File: src/rtl/mult_div_unit.sv
// Iterative 32x32 multiply / divide unit with architectural HI/LO registers.
// Radix-2: one shift-add (multiply) or restoring-subtract (divide) step per
// cycle for 32 cycles. Signed operations iterate on magnitudes and fix the
// signs in the same cycle that writes HI/LO.
module mult_div_unit (
  input  logic        clk,
  input  logic        reset,
  input  logic [31:0] opr_a_md_i,
  input  logic [31:0] opr_b_md_i,
  input  logic [1:0]  op_md_i,
  input  logic        start_md_i,
  input  logic        wr_hi_md_i,
  input  logic        wr_lo_md_i,
  output logic        busy_md_o,
  output logic        done_md_o,
  output logic [31:0] hi_md_o,
  output logic [31:0] lo_md_o
);

  typedef enum logic [1:0] {IDLE, RUN, DONE} state_e;

  state_e      state_q, state_d;
  logic [4:0]  cnt_q, cnt_d;
  logic [31:0] hi_q, hi_d, lo_q, lo_d;
  // Working registers: {wh,wl} is the product accumulator for multiply,
  // or {remainder, shifting dividend/quotient} for divide.
  logic [31:0] wh_q, wh_d, wl_q, wl_d;
  // Multiplicand magnitude (multiply) or divisor magnitude (divide).
  logic [31:0] mag_q, mag_d;
  logic        is_div_q, is_div_d;
  logic        neg_q, neg_d;      // product / quotient must be negated
  logic        neg_rem_q, neg_rem_d;  // remainder takes dividend sign
  logic        div0_q, div0_d;

  // Operand decode for the start cycle.
  logic        op_signed, sa, sb;
  logic [31:0] abs_a, abs_b;

  assign op_signed = ~op_md_i[0];
  assign sa        = op_signed & opr_a_md_i[31];
  assign sb        = op_signed & opr_b_md_i[31];
  assign abs_a     = sa ? (32'd0 - opr_a_md_i) : opr_a_md_i;
  assign abs_b     = sb ? (32'd0 - opr_b_md_i) : opr_b_md_i;

  // Single iteration datapath.
  logic [32:0] mul_sum;
  logic [32:0] div_r;
  logic        div_ge;
  logic [31:0] div_diff;
  logic [31:0] step_hi, step_lo;
  logic [63:0] prod_fix;
  logic [31:0] quo_fix, rem_fix;

  // Compute the next working value for one radix-2 step.
  always_comb begin
    mul_sum  = {1'b0, wh_q} + {1'b0, (wl_q[0] ? mag_q : 32'd0)};
    div_r    = {wh_q, wl_q[31]};
    div_ge   = (div_r >= {1'b0, mag_q});
    div_diff = div_r[31:0] - mag_q;
    if (is_div_q) begin
      step_hi = div_ge ? div_diff : div_r[31:0];
      step_lo = {wl_q[30:0], div_ge};
    end else begin
      step_hi = mul_sum[32:1];
      step_lo = {mul_sum[0], wl_q[31:1]};
    end
  end

  // Sign correction applied to the final step's result.
  always_comb begin
    prod_fix = neg_q ? (64'd0 - {step_hi, step_lo}) : {step_hi, step_lo};
    quo_fix  = div0_q ? 32'hFFFF_FFFF :
               (neg_q ? (32'd0 - step_lo) : step_lo);
    rem_fix  = neg_rem_q ? (32'd0 - step_hi) : step_hi;
  end

  // Next-state and datapath control.
  always_comb begin
    state_d   = state_q;
    cnt_d     = cnt_q;
    hi_d      = hi_q;
    lo_d      = lo_q;
    wh_d      = wh_q;
    wl_d      = wl_q;
    mag_d     = mag_q;
    is_div_d  = is_div_q;
    neg_d     = neg_q;
    neg_rem_d = neg_rem_q;
    div0_d    = div0_q;
    case (state_q)
      IDLE, DONE: begin
        state_d = IDLE;
        if (start_md_i) begin
          // Start wins over any coincident MTHI/MTLO.
          state_d   = RUN;
          cnt_d     = 5'd0;
          is_div_d  = op_md_i[1];
          neg_d     = sa ^ sb;
          neg_rem_d = sa;
          div0_d    = (opr_b_md_i == 32'd0);
          wh_d      = 32'd0;
          wl_d      = op_md_i[1] ? abs_a : abs_b;
          mag_d     = op_md_i[1] ? abs_b : abs_a;
        end else begin
          if (wr_hi_md_i) hi_d = opr_a_md_i;
          if (wr_lo_md_i) lo_d = opr_a_md_i;
        end
      end
      RUN: begin
        wh_d  = step_hi;
        wl_d  = step_lo;
        cnt_d = cnt_q + 5'd1;
        if (cnt_q == 5'd31) begin
          state_d = DONE;
          if (is_div_q) begin
            hi_d = rem_fix;
            lo_d = quo_fix;
          end else begin
            hi_d = prod_fix[63:32];
            lo_d = prod_fix[31:0];
          end
        end
      end
      default: state_d = IDLE;
    endcase
  end

  // State and datapath registers.
  always_ff @(posedge clk or posedge reset) begin
    if (reset) begin
      state_q   <= IDLE;
      cnt_q     <= 5'd0;
      hi_q      <= 32'd0;
      lo_q      <= 32'd0;
      wh_q      <= 32'd0;
      wl_q      <= 32'd0;
      mag_q     <= 32'd0;
      is_div_q  <= 1'b0;
      neg_q     <= 1'b0;
      neg_rem_q <= 1'b0;
      div0_q    <= 1'b0;
    end else begin
      state_q   <= state_d;
      cnt_q     <= cnt_d;
      hi_q      <= hi_d;
      lo_q      <= lo_d;
      wh_q      <= wh_d;
      wl_q      <= wl_d;
      mag_q     <= mag_d;
      is_div_q  <= is_div_d;
      neg_q     <= neg_d;
      neg_rem_q <= neg_rem_d;
      div0_q    <= div0_d;
    end
  end

  assign busy_md_o = (state_q == RUN);
  assign done_md_o = (state_q == DONE);
  assign hi_md_o   = hi_q;
  assign lo_md_o   = lo_q;

endmodule

File: config.mk
export PLATFORM = ihp-sg13g2
export DESIGN_NAME = mult_div_unit
export DESIGN_NICKNAME = d
export VERILOG_FILES = /design/src/rtl/mult_div_unit.sv
export SDC_FILE = /design/constraint.sdc
export NUM_CORES = 1
export LEC_CHECK = 0
export ABC_AREA = 0
export BUFFER_PORTS_ARGS = -buffer_cell sg13g2_buf_2
export CAP_MARGIN = 10
export CORE_MARGIN = 20
export CORE_UTILIZATION = 55
export CTS_CLUSTER_DIAMETER = 50
export DETAILED_ROUTE_END_ITERATION = 16
export PLACE_DENSITY = 0.74
export REMOVE_ABC_BUFFERS = 1
export SLEW_MARGIN = 20
export SYNTH_ARGS = -nofsm -noshare
export SYNTH_HDL_FRONTEND = slang
export SYNTH_SLANG_ARGS = --single-unit
export TNS_END_PERCENT = 100
File: constraint.sdc
create_clock -name clk -period 6.38 [get_ports clk]
set_input_delay 0.638 -clock clk [delete_from_list [all_inputs] [get_ports clk]]
set_output_delay 0.638 -clock clk [all_outputs]
set_load 0.05 [all_outputs]
== After elaboration in Yosys (flattened, before gate mapping) ==
Index checks and enable logic that the tools add are counted.

* Reductions and logical operators: 8
* Magnitude comparators: 1
* Muxes and demuxes: 31
* Div/mod/pow operators: 0
* $add $sub $neg: 8
* Eq/ne operators: 8
* Multiply operators: 0
* Shift-type cells: 0
* Bitwise gates (word level): 4

{| class="wikitable"
|+ Operator list
! cell !! number
|-
| two-way mux 32 bit || 21
|-
| case mux 32 bit (2 select lines) || 4
|-
| subtractor 1 x 32 -> 32 bit (first input constant) || 4
|-
| two-way mux 64 bit || 1
|-
| subtractor 1 x 64 -> 64 bit (first input constant) || 1
|-
| adder 32 x 32 -> 33 bit || 1
|-
| greater-or-equal comparator 33 x 32 -> 1 bit || 1
|-
| zero test 32 bit || 1
|-
| subtractor 32 bit || 1
|-
| case mux 5 bit (2 select lines) || 1
|-
| inequality test 2 bit (second input constant) || 4
|-
| AND reduction 4 bit || 2
|-
| adder 5 x 1 -> 5 bit (second input constant) || 1
|-
| equality test 5 bit (second input constant) || 1
|-
| two-way mux 5 bit || 1
|-
| case mux 2 bit (2 select lines) || 1
|-
| AND reduction 2 bit || 2
|-
| bitwise AND 1 bit || 2
|-
| equality test 2 x 1 -> 1 bit (second input constant) || 1
|-
| equality test 2 bit (second input constant) || 1
|-
| zero test 2 bit || 1
|-
| two-way mux 2 bit || 1
|-
| inequality test 2 x 1 -> 1 bit (second input constant) || 1
|-
| nonzero test 2 bit || 1
|-
| 4 further kinds || 4
|}

* Memories kept: 0
* Output and inout bits: 66
* Register bits: 171
* ROM bits: 0
* Bits in writable memories: 0
* Logic and storage cells: 71
* Latch bits: 0
* Bits of input ports: 71

== Depth between registers and ports, before layout ==
Gate-level depths: netlist of the first run.

* Depth after elaboration: 9
* Gate-level depth with buffers: 26
* Gate-level depth less buffers: 16

== Worst setup path after synthesis of the first run ==
No wires, ideal clock.

* Path type: in2reg
* From: in opr_b_md_i[1]
* To: reg mag_q[30]
* Library setup time: 0.128 ns
* Arrival: 2.861 ns
* Data required time: 6.252 ns
* Stages: 19
* Path slack: 3.390 ns
* Path buffers: 3
* Path through: buf_2 -> nor4_1 -> and4_1 -> buf_2 -> nand3b_1 -> buf_1 -> nor4_2 -> and3_2 -> nand2b_1 -> nor4_1 -> nor2b_1 -> nand2b_1 -> nor2_2 -> nand3b_1 -> nor3_2 -> a21oi_1 -> xnor2_1 -> mux2_1 -> o21ai_1

* Word-level cells in the longest chain between the ends: 3

{| class="wikitable"
|+ RTL lines
! item !! RTL line !! text
|-
| from (decl) || 9 || <nowiki>input logic [31:0] opr_b_md_i,</nowiki>
|-
| subtractor 1 x 32 -> 32 bit || 43 || <nowiki>assign abs_b = sb ? (32'd0 - opr_b_md_i) : opr_b_md_i;</nowiki>
|-
| two-way mux 32 bit || 43 ||
|-
| two-way mux 32 bit || 103 || <nowiki>mag_d = op_md_i[1] ? abs_b : abs_a;</nowiki>
|-
| to (signal assigned) || 149 || <nowiki>mag_q <= mag_d;</nowiki>
|-
| to (decl) || 29 || <nowiki>logic [31:0] mag_q, mag_d;</nowiki>
|}

Every way passes these cells.
A chain may end at the register's enable or synchronous reset.

== Worst setup path after layout of the first run ==
* From: reg wh_q[5]
* To: reg hi_q[30] (netlist: hi_md_o[30])

* Word-level cells in the longest chain between the ends: 8
* Elaborated cells between the ends (all ways): 13
* Those cells by class: add/sub (4); order compare (1); mux (8)

{| class="wikitable"
|+ RTL lines
! item !! RTL line !! text
|-
| from (decl) || 27 || <nowiki>logic [31:0] wh_q, wh_d, wl_q, wl_d;</nowiki>
|-
| from (signal assigned) || 147 || <nowiki>wh_q <= wh_d;</nowiki>
|-
| subtractor 32 bit / greater-or-equal comparator 33 x 32 -> 1 bit (equally long branches) || 59, 58 ||
|-
| two-way mux 32 bit || 61 || <nowiki>step_hi = div_ge ? div_diff : div_r[31:0];</nowiki>
|-
| two-way mux 32 bit || 60 || <nowiki>if (is_div_q) begin</nowiki>
|-
| subtractor 1 x 64 -> 64 bit / subtractor 1 x 32 -> 32 bit (equally long branches) || 71, 74 ||
|-
| two-way mux 64 bit / two-way mux 32 bit (equally long branches) || 71, 74 ||
|-
| two-way mux 32 bit (*) || 115 || <nowiki>if (is_div_q) begin</nowiki>
|-
| two-way mux 32 bit (*) || 113 || <nowiki>if (cnt_q == 5'd31) begin</nowiki>
|-
| case mux 32 bit (2 select lines) (*) || 90 || <nowiki>case (state_q)</nowiki>
|-
| to (signal assigned) || 145 || <nowiki>hi_q <= hi_d;</nowiki>
|-
| to (decl) || 24 || <nowiki>logic [31:0] hi_q, hi_d, lo_q, lo_d;</nowiki>
|}

Mark *: on every way between the ends. The rest lies on a longest branch, timed or not. The select of a mux whose other input is x is not followed.

==> results of run 1 <==
==> Yosys cell counts, types with 21 or more instances <==
library cell,instances
and2_1,69
buf_4,30
buf_1,216
or3_1,21
nand4_1,37
nand3_1,58
nor2_1,228
buf_2,69
nand2_1,307
mux2_1,79
nor3_1,70
xor2_1,62
dfrbpq_1,171
a221oi_1,62
nor2b_1,48
inv_1,117
o21ai_1,283
xnor2_1,140
or2_1,28
a21oi_1,178
nor4_1,41
a21o_1,46
a22oi_1,87
nand2b_1,80
==> layer usage <==
metal / part of all wire / up-vias / GRT usage / wire (microns)
Metal2: 0.46 / 9127 / 0.3293 / 39570
Metal4: 0.091 / 15 / 0.01318 / 7774
Metal3: 0.44 / 1088 / 0.2142 / 37680
Metal5: 0.0021 / - / 0 / 180
Metal1: - / 9238 / - / -
==> stage by stage <==
step	hold slack, ps	cells	util
2_1_floorplan	271.9	2291	-
3_3_place_gp	275.0	2680	0.5604
3_5_place_dp	276.2	2680	0.5604
4_1_cts	284.1	2740	0.5874
5_1_grt	300.0	2740	0.5874
6_report	285.4	2740	0.5874
==> kinds of logic (layout without fill, tap and decap cells) <==
| family | Yosys count | count (layout) | synth area share |
|---|---|---|---|
| AND/OR/NAND/NOR | 1061 | 1061 | 0.2852 |
| XOR/XNOR | 202 | 202 | 0.09015 |
| buffers and inverters | 452 | 566 | 0.1176 |
| AO/OA/AOI/OAI | 661 | 661 | 0.2055 |
| flip-flops | 171 | 171 | 0.2576 |
| multiplexers | 79 | 79 | 0.04407 |
==> worst max-delay path, cell delays in order, from the launching register on <==
cell and delay, ps:
dfrbpq_1 180, buf_1 160, buf_1 180, a21oi_1 160, nor4_1 80, a221oi_1 390, nand4_1 430, mux2_1 210
a221oi_1 130, xor2_1 240, a221oi_1 260, nor4_1 230, nand4_1 400, nor4_2 230, nand4_1 250, or2_1 160
a22oi_1 150, a21o_2 150, a221oi_1 60
==> layout make-up <==
type / instances / area, sq um
Sequential cell: 171 / 8377
Clock buffer: 49 / 1504
Clock inverter: 11 / 59.88
Inverter: 117 / 636.9
Fill cell: 3286 / 23860
Multi-Input combinational cell: 2003 / 20330
Timing Repair Buffer: 389 / 3070
==> sequential cells by signal, summed over array words and instances, names as in the netlist, 2 cells and up <==
name / cells
state_q: 2
cnt_q: 5
hi_md_o: 32
wh_q: 32
mag_q: 32
wl_q: 32
lo_md_o: 32
==> path summary, 6_finish.rpt <==
path,cells after the start,end,slack [ps],from
setup / recovery,18,hi_md_o[30]$_DFFE_PP0P_,2190,wh_q[5]$_DFFE_PP0P_
hold / removal,2,hi_md_o[5]$_DFFE_PP0P_,290,hi_md_o[5]$_DFFE_PP0P_
setup reg to reg,18,hi_md_o[30]$_DFFE_PP0P_,2190,wh_q[5]$_DFFE_PP0P_
hold reg to reg,2,hi_md_o[5]$_DFFE_PP0P_,290,hi_md_o[5]$_DFFE_PP0P_
max in group asynchronous,7,wl_q[2]$_DFFE_PP0P_,4320,reset
min in group asynchronous,2,wl_q[29]$_DFFE_PP0P_,670,reset
==> summary.md, run 1 <==
| Metric | Value |
|---|---|
| Yosys Warn Count | `1` |
| Post-DRT Antenna Nets | `0` |
| Post-Synthesis Cells | `2626` |
| Pre-CTS WS | `2292 ps` |
| Sequential-to-total area share from yosys stat | `0.2576` |
| Library cells used by synthesis | `39` |
| Starting DRT DRC Count | `1776` |
| Num CTS Buffers | `49` |
| Residual DRC | `0` |
| Pre-antenna DRT Iters | `5` |
| Crit path kind | `reg -> reg` |
| CP arrival | `4430 ps` |
| Final RePlAce weighted congestion | `0.5403` |
| Max-fanout violation count | `1` |
| Drt wl/cell | `31.10 microns` |
| Final setup viols | `0` |
| Mean Syn Cell Area | `12.39 sq um` |
| Worst-skew pair later-pin latency | `380 ps` |
| P&R area growth vs syn | `4.445%` |
| Port Buffers | `136` |
| CP Capture Type | `flip-flop` |
| Area fraction of the dominant cell type after synthesis | `0.2576` |
| Root buffer cell | `buf_8` |
| Crit Path Max Fanout | `8` |
| Top cells by area, synth | `dfrbpq_1, o21ai_1, nand2_1` |
| Well Taps | `0` |
| Most common flop cell mapped by yosys | `dfrbpq_1` |
| Clk sink count | `171` |
| DR vias | `19470` |
| Commonest non-fill, non-tap cell in the layout | `nand2_1` |
| Layout cell share with drive strength beyond 1 | `0.07664` |
| Max clock buf depth | `3` |
| Post-CTS Setup Repair Bufs | `0` |
| Final wirelength | `85200 microns` |
| Slew @ Worst Pin | `688.2 ps` |
| Clock slew at reported path FFs | `30 ps` |
| Die area | `0.08020 sq mm` |
| Unrepaired setup endpoints after global routing | `no` |
| Most frequent cells in the layout | `nand2_1, o21ai_1, buf_1, nor2_1, a21oi_1` |
| Core outline area | `0.05784 sq mm` |
| Final min period | `4189 ps` |
| Die X-Extent | `283.2 microns` |
| Gr ovfl total | `0` |
| Final nets | `2802` |
| Maxcap violations | `0` |
| Netlist Area Pre-Place | `0.03253 sq mm` |
| First-pass GRT wire length | `129300 microns` |
| DP HPWL | `70330 microns` |
| Flop and latch count out of synthesis | `171` |
| Area leader, netlist | `dfrbpq_1` |
| Max-slew violation count | `0` |
| Fmax | `238.7 MHz` |
| Worst Path Required | `6620 ps` |
| Worst Skew | `10.66 ps` |
| Pin count of the biggest net entering global routing | `17` |
| Failing checks | `fanout limit` |
| CTS Hold Buffers Added | `0` |
| I/O pin cnt | `137` |
| Final instance area | `0.03397 sq mm` |
| Final WS setup | `2191 ps` |
| Worst rel slew slack | `0.7256` |
| Period utilization | `0.6566` |
| Initial Util | `0.5624` |
| Post-cts sizing count | `0` |
| Area post-placement | `0.03241 sq mm` |
| Vias in the first global route | `18470` |
| Setup crit start kind | `flip-flop` |
| Hold crit path type | `reg -> reg` |
| GRT Resource Usage Total | `0.1358` |
| CTS tree | `done` |
| Ant diodes | `0` |
| Initial antenna violation count | `0` |
| Htree depth | `5` |
| Status | `finished with violations` |
| Cell row count | `63` |
| Final setup TNS | `0 ps` |
| Die Height | `283.2 microns` |
| Final Hold Viols | `0` |
| DR vias/cell | `7.105` |
Power of run 1 is not shown: default switching activity piles up to over one toggle a cycle in this logic, so the estimate is an artifact.
==> run 2: changes to the inputs <==
Settings changed: ABC_AREA 0 to 1, PLACE_DENSITY 0.74 to 0.78.
Clock period 6.38 ns to 3.8 ns, I/O delays scaled along.
==> run 2 against run 1 <==
  * The run ends with fanout limit, setup timing unresolved
  * Non-clock buffer count rose by 188
  * Worst setup slack got worse by 2400 ps
  * Clock skew rose by 17 ps
  * Worst hold slack got worse by 33 ps
  * Flip-flop and latch count did not move
  * First-iteration DRC count rose by 4.7%
  * Cell count rose by 3.2%
  * Fmax rose by 4.0%
  * Largest cell class unchanged
==> summary.md, run 2 <==
| Metric | Value |
|---|---|
| CP arrival | `4290 ps (-140 ps)` |
| Area leader, netlist | `dfrbpq_1` |
| Final min period | `4026 ps (-163.0 ps)` |
| CP dominant cell by count | `buf_1` |
| Yosys Warn Count | `1 (unchanged)` |
| Crit Path Max Fanout | `6 (-2)` |
| Sequential-to-total area share from yosys stat | `0.3060 (+0.04844)` |
| Initial antenna violation count | `0 (unchanged)` |
| Final nets | `2890 (+3.1%)` |
| Library cells used by synthesis | `37 (-5.1%)` |
| CTS tree | `done` |
| Post-DRT Antenna Nets | `0 (unchanged)` |
| Worst r2r path cells | `42 (+24)` |
| Die X-Extent | `263.1 microns (-7.1%)` |
| Period utilization | `1.060 (+0.4029)` |
| CTS Hold Buffers Added | `0 (unchanged)` |
| Worst Skew | `27.95 ps (+17.29 ps)` |
| Cell row count | `58 (-7.9%)` |
| Final WS setup | `-226.2 ps (-2417 ps)` |
| FF-to-FF End | `hi_md_o[9]$_DFFE_PP0P_` |
| Commonest non-fill, non-tap cell in the layout | `buf_1` |
| Core outline area | `0.04883 sq mm (-16%)` |
| Root buffer cell | `buf_8` |
| Clk sink count | `171 (unchanged)` |
| Worst Path Required | `4070 ps (-2550 ps)` |
| Post-synthesis mux area share | `0 (-0.04407)` |
| DP HPWL | `63160 microns (-10%)` |
| Most common flop cell mapped by yosys | `dfrbpq_1` |
| Final wirelength | `82660 microns (-3.0%)` |
| Starting DRT DRC Count | `1859 (+4.7%)` |
| Fmax | `248.4 MHz (+4.0%)` |
| Delay of the slowest cell on the worst path | `240 ps (-190 ps)` |
| Htree depth | `5 (unchanged)` |
| Fin Hold WS | `252.1 ps (-33.23 ps)` |
| Pre-antenna DRT Iters | `5 (unchanged)` |
| Clock slew at reported path FFs | `30 ps (about the same)` |
| Well Taps | `0 (unchanged)` |
| Simple-Gate Fraction of Synth Area | `0.3337 (+0.04853)` |
| Ant diodes | `0 (unchanged)` |
| Max-fanout violation count | `1 (unchanged)` |
| Area fraction of the dominant cell type after synthesis | `0.3060 (+0.04844)` |
| Worst rel slew slack | `0.6952 (-0.03033)` |
| # fillers | `2493 (-24%)` |
| Hold Crit Start | `opr_a_md_i[14]` |
| Crit path kind | `reg -> reg` |
| Initial Util | `0.5607 (-0.001678)` |
| Post-synthesis compound-gate area fraction | `0.1879 (-0.01761)` |
| Maxcap violations | `0 (unchanged)` |
| Slowest cell on crit path | `dfrbpq_2` |
| Drt wl/cell | `29.23 microns (-6.0%)` |
| DR vias/cell | `6.676 (-6.0%)` |
| Post-synth top cells | `nand2_1, inv_1, nor2_1` |
| Max-slew violation count | `0 (unchanged)` |
| Residual DRC | `0 (unchanged)` |
| Slew @ Worst Pin | `764.2 ps (+76.05 ps)` |
| Worst Hold Path EP | `mag_q[14]$_DFFE_PP0P_` |
| Status | `finished with violations` |
| DR vias | `18880 (-3.0%)` |
| XOR/XNOR Fraction of Synth Area | `0.04878 (-0.04137)` |
| Pin count of the biggest net entering global routing | `17 (unchanged)` |
| Hold depth | `3 (+1)` |
| Mean Syn Cell Area | `11.72 sq um (-5.4%)` |
| Vias in the first global route | `16490 (-11%)` |
| Layout cell share with drive strength beyond 1 | `0.1694 (+0.09274)` |
| I/O pin cnt | `137 (unchanged)` |
| Post-Synthesis Cells | `2337 (-11%)` |
| Netlist Area Pre-Place | `0.02738 sq mm (-16%)` |
| GRT Resource Usage Total | `0.1444 (+0.008608)` |
| First-pass GRT wire length | `116000 microns (-10%)` |
| Top-count cell post-synth | `nand2_1` |
| P&R area growth vs syn | `18.70%` |
| Worst Path Buf+Inv | `30 (+28)` |
| Flop and latch count out of synthesis | `171 (unchanged)` |
| Failing checks | `fanout limit, setup timing` |
| Worst R2R Start | `wl_q[0]$_DFFE_PP0P_` |
| Die Height | `263.1 microns (-7.1%)` |
| Setup crit start kind | `flip-flop` |
| CP Capture Type | `flip-flop` |
| Port Buffers | `136 (unchanged)` |
| Hold crit path type | `in -> reg` |
| Die area | `0.06923 sq mm (-14%)` |
| Most frequent cells in the layout | `buf_1, nand2_1, inv_1, nor2_1, o21ai_1` |
| Largest family of logic cells by synthesized area | `simple AND/OR/NAND/NOR gates` |
| Unrepaired setup endpoints after global routing | `yes` |
| Crit path max-delay family | `buffers and inverters` |
| Num CTS Buffers | `49 (unchanged)` |
| R2r setup slk | `-230 ps (-2420 ps)` |
| Final Hold Viols | `0 (unchanged)` |
| Final setup viols | `25 (+25)` |
| Gr ovfl total | `0 (unchanged)` |
| Max clock buf depth | `3 (unchanged)` |
| Worst-skew pair later-pin latency | `390 ps (about the same)` |
| Final RePlAce weighted congestion | `0.5636 (+4.3%)` |
| Top cells by area, synth | `dfrbpq_1, nand2_1, nor2_1` |
[run 2: how the worst max path moves through the flow]
stage                           start                       to  slack, ps  cells after the start
2_1_floorplan  state_q[0]$_DFFE_PP0P_   hi_md_o[2]$_DFFE_PP0P_      -1800                     11
4_1_cts          wl_q[31]$_DFFE_PP0P_  hi_md_o[29]$_DFFE_PP0P_        0.2                     43
3_5_place_dp      wh_q[0]$_DFFE_PP0P_  hi_md_o[17]$_DFFE_PP0P_       -110                     47
3_3_place_gp      wh_q[0]$_DFFE_PP0P_  hi_md_o[17]$_DFFE_PP0P_         -3                     47
6_report          wl_q[0]$_DFFE_PP0P_   hi_md_o[9]$_DFFE_PP0P_       -230                     42
5_1_grt           wl_q[0]$_DFFE_PP0P_  hi_md_o[17]$_DFFE_PP0P_       -400                     42
[run 2: area by class of cell]
cell class              count  area (sq um)  share of cell area
multi-input cells        1713         16040              0.4934
flip-flops and latches    171          8390              0.2582
repair buffers            577          4772              0.1468
inverters                 307          1738             0.05348
clock buffers              49          1504             0.04628
clock inverters            11         59.88            0.001842
[run 2: kinds of logic (layout without fill, tap and decap cells)]
| group | count (synthesis) | in the layout |
|---|---|---|
| compound gates | 524 | 524 |
| xor+xnor | 92 | 92 |
| flops | 171 | 171 |
| buf+inv | 453 | 944 |
| simple gates | 1097 | 1097 |
[run 2: worst reg2reg max path: cells and delay by family (launching register included)]
| family | cells | stage delay [ps] |
|---|---|---|
| buffers and inverters | 30 | 2290 |
| and+or+nand+nor | 9 | 1080 |
| AOI/OAI and AO/OA | 3 | 320 |
| DFF | 1 | 240 |
[run 2: repair_timing]
item | in CTS | in global routing
pin swaps | 2 | 80
setup buffers | 4 | 182
resized for setup | 2 | 138
setup endpoints to repair | 4 | 39
[run 2: per-layer routing]
layer   wire length (microns)  part of all wire  track usage  up-vias
Metal1                      -                 -            -     8686
Metal2                  35250              0.43       0.3447     8496
Metal3                  36240              0.44       0.2375     1647
Metal4                  10650              0.13     0.006603       50
Metal5                    514            0.0062    0.0006974        -
[run 2: per-stage QoR]
step | setup TNS (ps) | cell area, sq um | util | setup slack (ps) | cells
2_1_floorplan | -117400 | 25720 | - | -1804 | 2191
3_3_place_gp | -2.860 | 29010 | 0.5942 | -2.860 | 2593
3_5_place_dp | -260.2 | 29010 | 0.5942 | -108.0 | 2593
4_1_cts | 0 | 30630 | 0.6272 | 0.1856 | 2657
5_1_grt | -9285 | 32500 | 0.6656 | -404.3 | 2828
6_report | -2703 | 32500 | 0.6656 | -226.2 | 2828
Power of run 2 is left out for the same reason.
==> run 3: changes to the inputs <==
Settings changed: ABC_AREA 1 to not set, CTS_BUF_LIST set to sg13g2_buf_2 sg13g2_buf_4 sg13g2_buf_8, HOLD_SLACK_MARGIN set to 0.15, PLACE_DENSITY 0.78 to 0.77.
==> run 3 against run 2 <==
  * The run ends with fanout limit unresolved
  * Global-route usage fell by 1.3 points
  * Non-clock buffer count fell by 157
  * Flip-flop and latch count unchanged
  * Design area up 4.4%
  * Cell count down 2.0%
  * Utilization decreased by 7.9 points
  * Sequential share of layout area shrank 1.1 points
==> summary.md, run 3 (same netlist as run 1, synthesis figures left out) <==
| Metric | Value |
|---|---|
| Crit Path Max Fanout | `8 (+2)` |
| Final nets | `2833 (-2.0%)` |
| Core outline area | `0.05784 sq mm (+18%)` |
| Final RePlAce weighted congestion | `0.5505 (-2.3%)` |
| Pin count of the biggest net entering global routing | `17 (unchanged)` |
| Highest metal used | `Metal5` |
| Crit path kind | `reg -> reg` |
| Max VDD drop | `25.35 mV` |
| Metal3 WL | `37620 microns (+3.8%)` |
| Period utilization | `0.9447 (-0.1148)` |
| Gr ovfl total | `0 (unchanged)` |
| I/O pin cnt | `137 (unchanged)` |
| Unrepaired setup endpoints after global routing | `no` |
| Clk sink count | `171 (unchanged)` |
| CTS tree | `done` |
| Worst Skew | `14.98 ps (-12.96 ps)` |
| Slew @ Worst Pin | `587.7 ps (-176.6 ps)` |
| Post-DRT Antenna Nets | `0 (unchanged)` |
| Pwr/cell area | `467.7 mW/mm^2` |
| Final setup viols | `0 (-100%)` |
| GRT Resource Usage Total | `0.1315 (-0.01294)` |
| Fin Hold WS | `284.1 ps (+31.94 ps)` |
| Initial Util | `0.5624 (+0.001678)` |
| Metal2 WL | `38080 microns (+8.0%)` |
| Drt wl/cell | `29.96 microns (+2.5%)` |
| Ant diodes | `0 (unchanged)` |
| Fmax | `278.6 MHz (+12%)` |
| Clock power frac | `0.095` |
| Setup crit start kind | `flip-flop` |
| CTS Hold Buffers Added | `0 (unchanged)` |
| Psw | `7.506 mW` |
| DR WL Metal4 | `7147 microns (-33%)` |
| Max-slew violation count | `0 (unchanged)` |
| Leak pwr | `1657 nW` |
| Num CTS Buffers | `49 (unchanged)` |
| CP Capture Type | `flip-flop` |
| Die area | `0.08020 sq mm (+16%)` |
| First-pass GRT wire length | `126100 microns (+8.7%)` |
| Failing checks | `fanout limit` |
| Final instance area | `0.03393 sq mm (+4.4%)` |
| Hold crit path type | `reg -> reg` |
| Internal Power | `8.365 mW` |
| Port Buffers | `136 (unchanged)` |
| Finished Core Util | `0.5867 (-0.07890)` |
| Final wirelength | `83020 microns (+0.44%)` |
| Root buffer cell | `buf_8` |
| Worst rel slew slack | `0.7656 (+0.07041)` |
| Commonest non-fill, non-tap cell in the layout | `nand2_1` |
| Max clock buf depth | `3 (unchanged)` |
| Initial antenna violation count | `0 (unchanged)` |
| Pre-antenna DRT Iters | `5 (unchanged)` |
| Worst-skew pair later-pin latency | `320 ps (-70 ps)` |
| Status | `finished with violations` |
| Die Height | `283.2 microns (+7.6%)` |
| Vias in the first global route | `18510 (+12%)` |
| Slowest cell on crit path | `nand3_1` |
| Clock slew at reported path FFs | `30 ps (about the same)` |
| Cell-by-cell trace of the critical path | `buf_1 -> buf_1 -> nor2b_1 -> a21oi_1 -> nand3_1 -> a21o_1 -> a21o_2 -> nand3_1 -> buf_8 -> a21oi_1 -> or3_1 -> nand4_1 -> nand3b_1 -> buf_1 -> nor3_2 -> nand2b_1 -> nand3_1 -> o21ai_1 -> mux2_1 -> mux2_1` |
| Total power after layout | `15.87 mW` |
| Final Hold Viols | `0 (unchanged)` |
| Final min period | `3590 ps (-436.3 ps)` |
| Most frequent cells in the layout | `nand2_1, o21ai_1, buf_1, nor2_1, a21oi_1` |
| Switching share of power | `0.4729` |
| DR vias | `19450 (+3.0%)` |
| Worst Path Buf+Inv | `4 (-87%)` |
| Sequential Power Share | `0.276` |
| Residual DRC | `0 (unchanged)` |
| Layout cell share with drive strength beyond 1 | `0.08228 (-0.08710)` |
| Delay of the slowest cell on the worst path | `270 ps (+30 ps)` |
| CP arrival | `3780 ps (-510 ps)` |
| Max-fanout violation count | `1 (unchanged)` |
| Area post-placement | `0.03260 sq mm (+12%)` |
| Maxcap violations | `0 (unchanged)` |
| DP HPWL | `68860 microns (+9.0%)` |
| Well Taps | `0 (unchanged)` |
| Crit path max-delay family | `simple AND/OR/NAND/NOR gates` |
| P&R area growth vs syn | `4.317%` |
| Worst Path Required | `3990 ps (-80 ps)` |
| Comb pwr share | `0.629` |
| Die X-Extent | `283.2 microns (+7.6%)` |
| Cell row count | `63 (+8.6%)` |
| Starting DRT DRC Count | `1536 (-17%)` |
| DR vias/cell | `7.021 (+5.2%)` |
| Htree depth | `5 (unchanged)` |
## run 3: changes by cell type in the layout (fill, tap and decap cells not counted), sizes merged, moves of 33 or more
cell,delta
xor2,+33
and2,+57
xnor2,+77
buf,-157
inv,-190
mux2,+79
nand2,-144
nand3,-63
nor4,+47
nor2,-58
o21ai,+70
a221oi,+41
## run 3: worst min-delay path, cell delays in order, from the launching register on
cell and delay [ps]:
dfrbpq_1 180, nand2_1 40, o21ai_1 40
## run 3: through the flow
step           std cells  setup TNS [ps]  setup WS, ps
6_report            2771               0         210.1
5_1_grt             2771               0         4.422
4_1_cts             2762               0         132.3
3_5_place_dp        2702               0         170.2
3_3_place_gp        2702               0         318.1
2_1_floorplan       2291          -20900        -779.3
## run 3: per-layer routing
layer,GRT usage,up-vias
Metal1,-,9319
Metal2,0.3120,9125
Metal3,0.2129,979
Metal4,0.01259,31
Metal5,0,-
## run 3: layout make-up
class	count	area (sq um)
Multi-Input combinational cell	2003	20350
Fill cell	3245	23910
Clock buffer	49	1156
Timing Repair Buffer	420	3355
Sequential cell	171	8377
Clock inverter	11	59.88
Inverter	117	636.9
## run 3: power groups by stage
stage          combinational [mW]  clock [mW]  sequential, mW
2_1_floorplan                6.09           0            5.03
3_3_place_gp                 9.47           0            4.35
3_5_place_dp                 9.63           0            4.38
4_1_cts                      9.73        1.50            4.36
5_1_grt                      10.8        1.58            4.45
6_report                     9.98        1.51            4.38
## run 3: timing repair
item / CTS / global route
resized for setup: 0 / 5
endpoints found under the setup margin: 0 / 11
setup buffers: 0 / 9
## run 3: final timing paths
check | slack [ps] | start | cells past startpoint | end
min reg2reg | 280 | hi_md_o[8]$_DFFE_PP0P_ | 2 | hi_md_o[8]$_DFFE_PP0P_
min | 280 | hi_md_o[8]$_DFFE_PP0P_ | 2 | hi_md_o[8]$_DFFE_PP0P_
max in group asynchronous | 2470 | reset | 6 | wl_q[8]$_DFFE_PP0P_
min in group asynchronous | 440 | reset | 2 | div0_q$_DFFE_PP0P_
max | 210 | mag_q[5]$_DFFE_PP0P_ | 20 | hi_md_o[26]$_DFFE_PP0P_
max reg2reg | 210 | mag_q[5]$_DFFE_PP0P_ | 20 | hi_md_o[26]$_DFFE_PP0P_
Note: power is estimated with default switching activity, not from simulation.
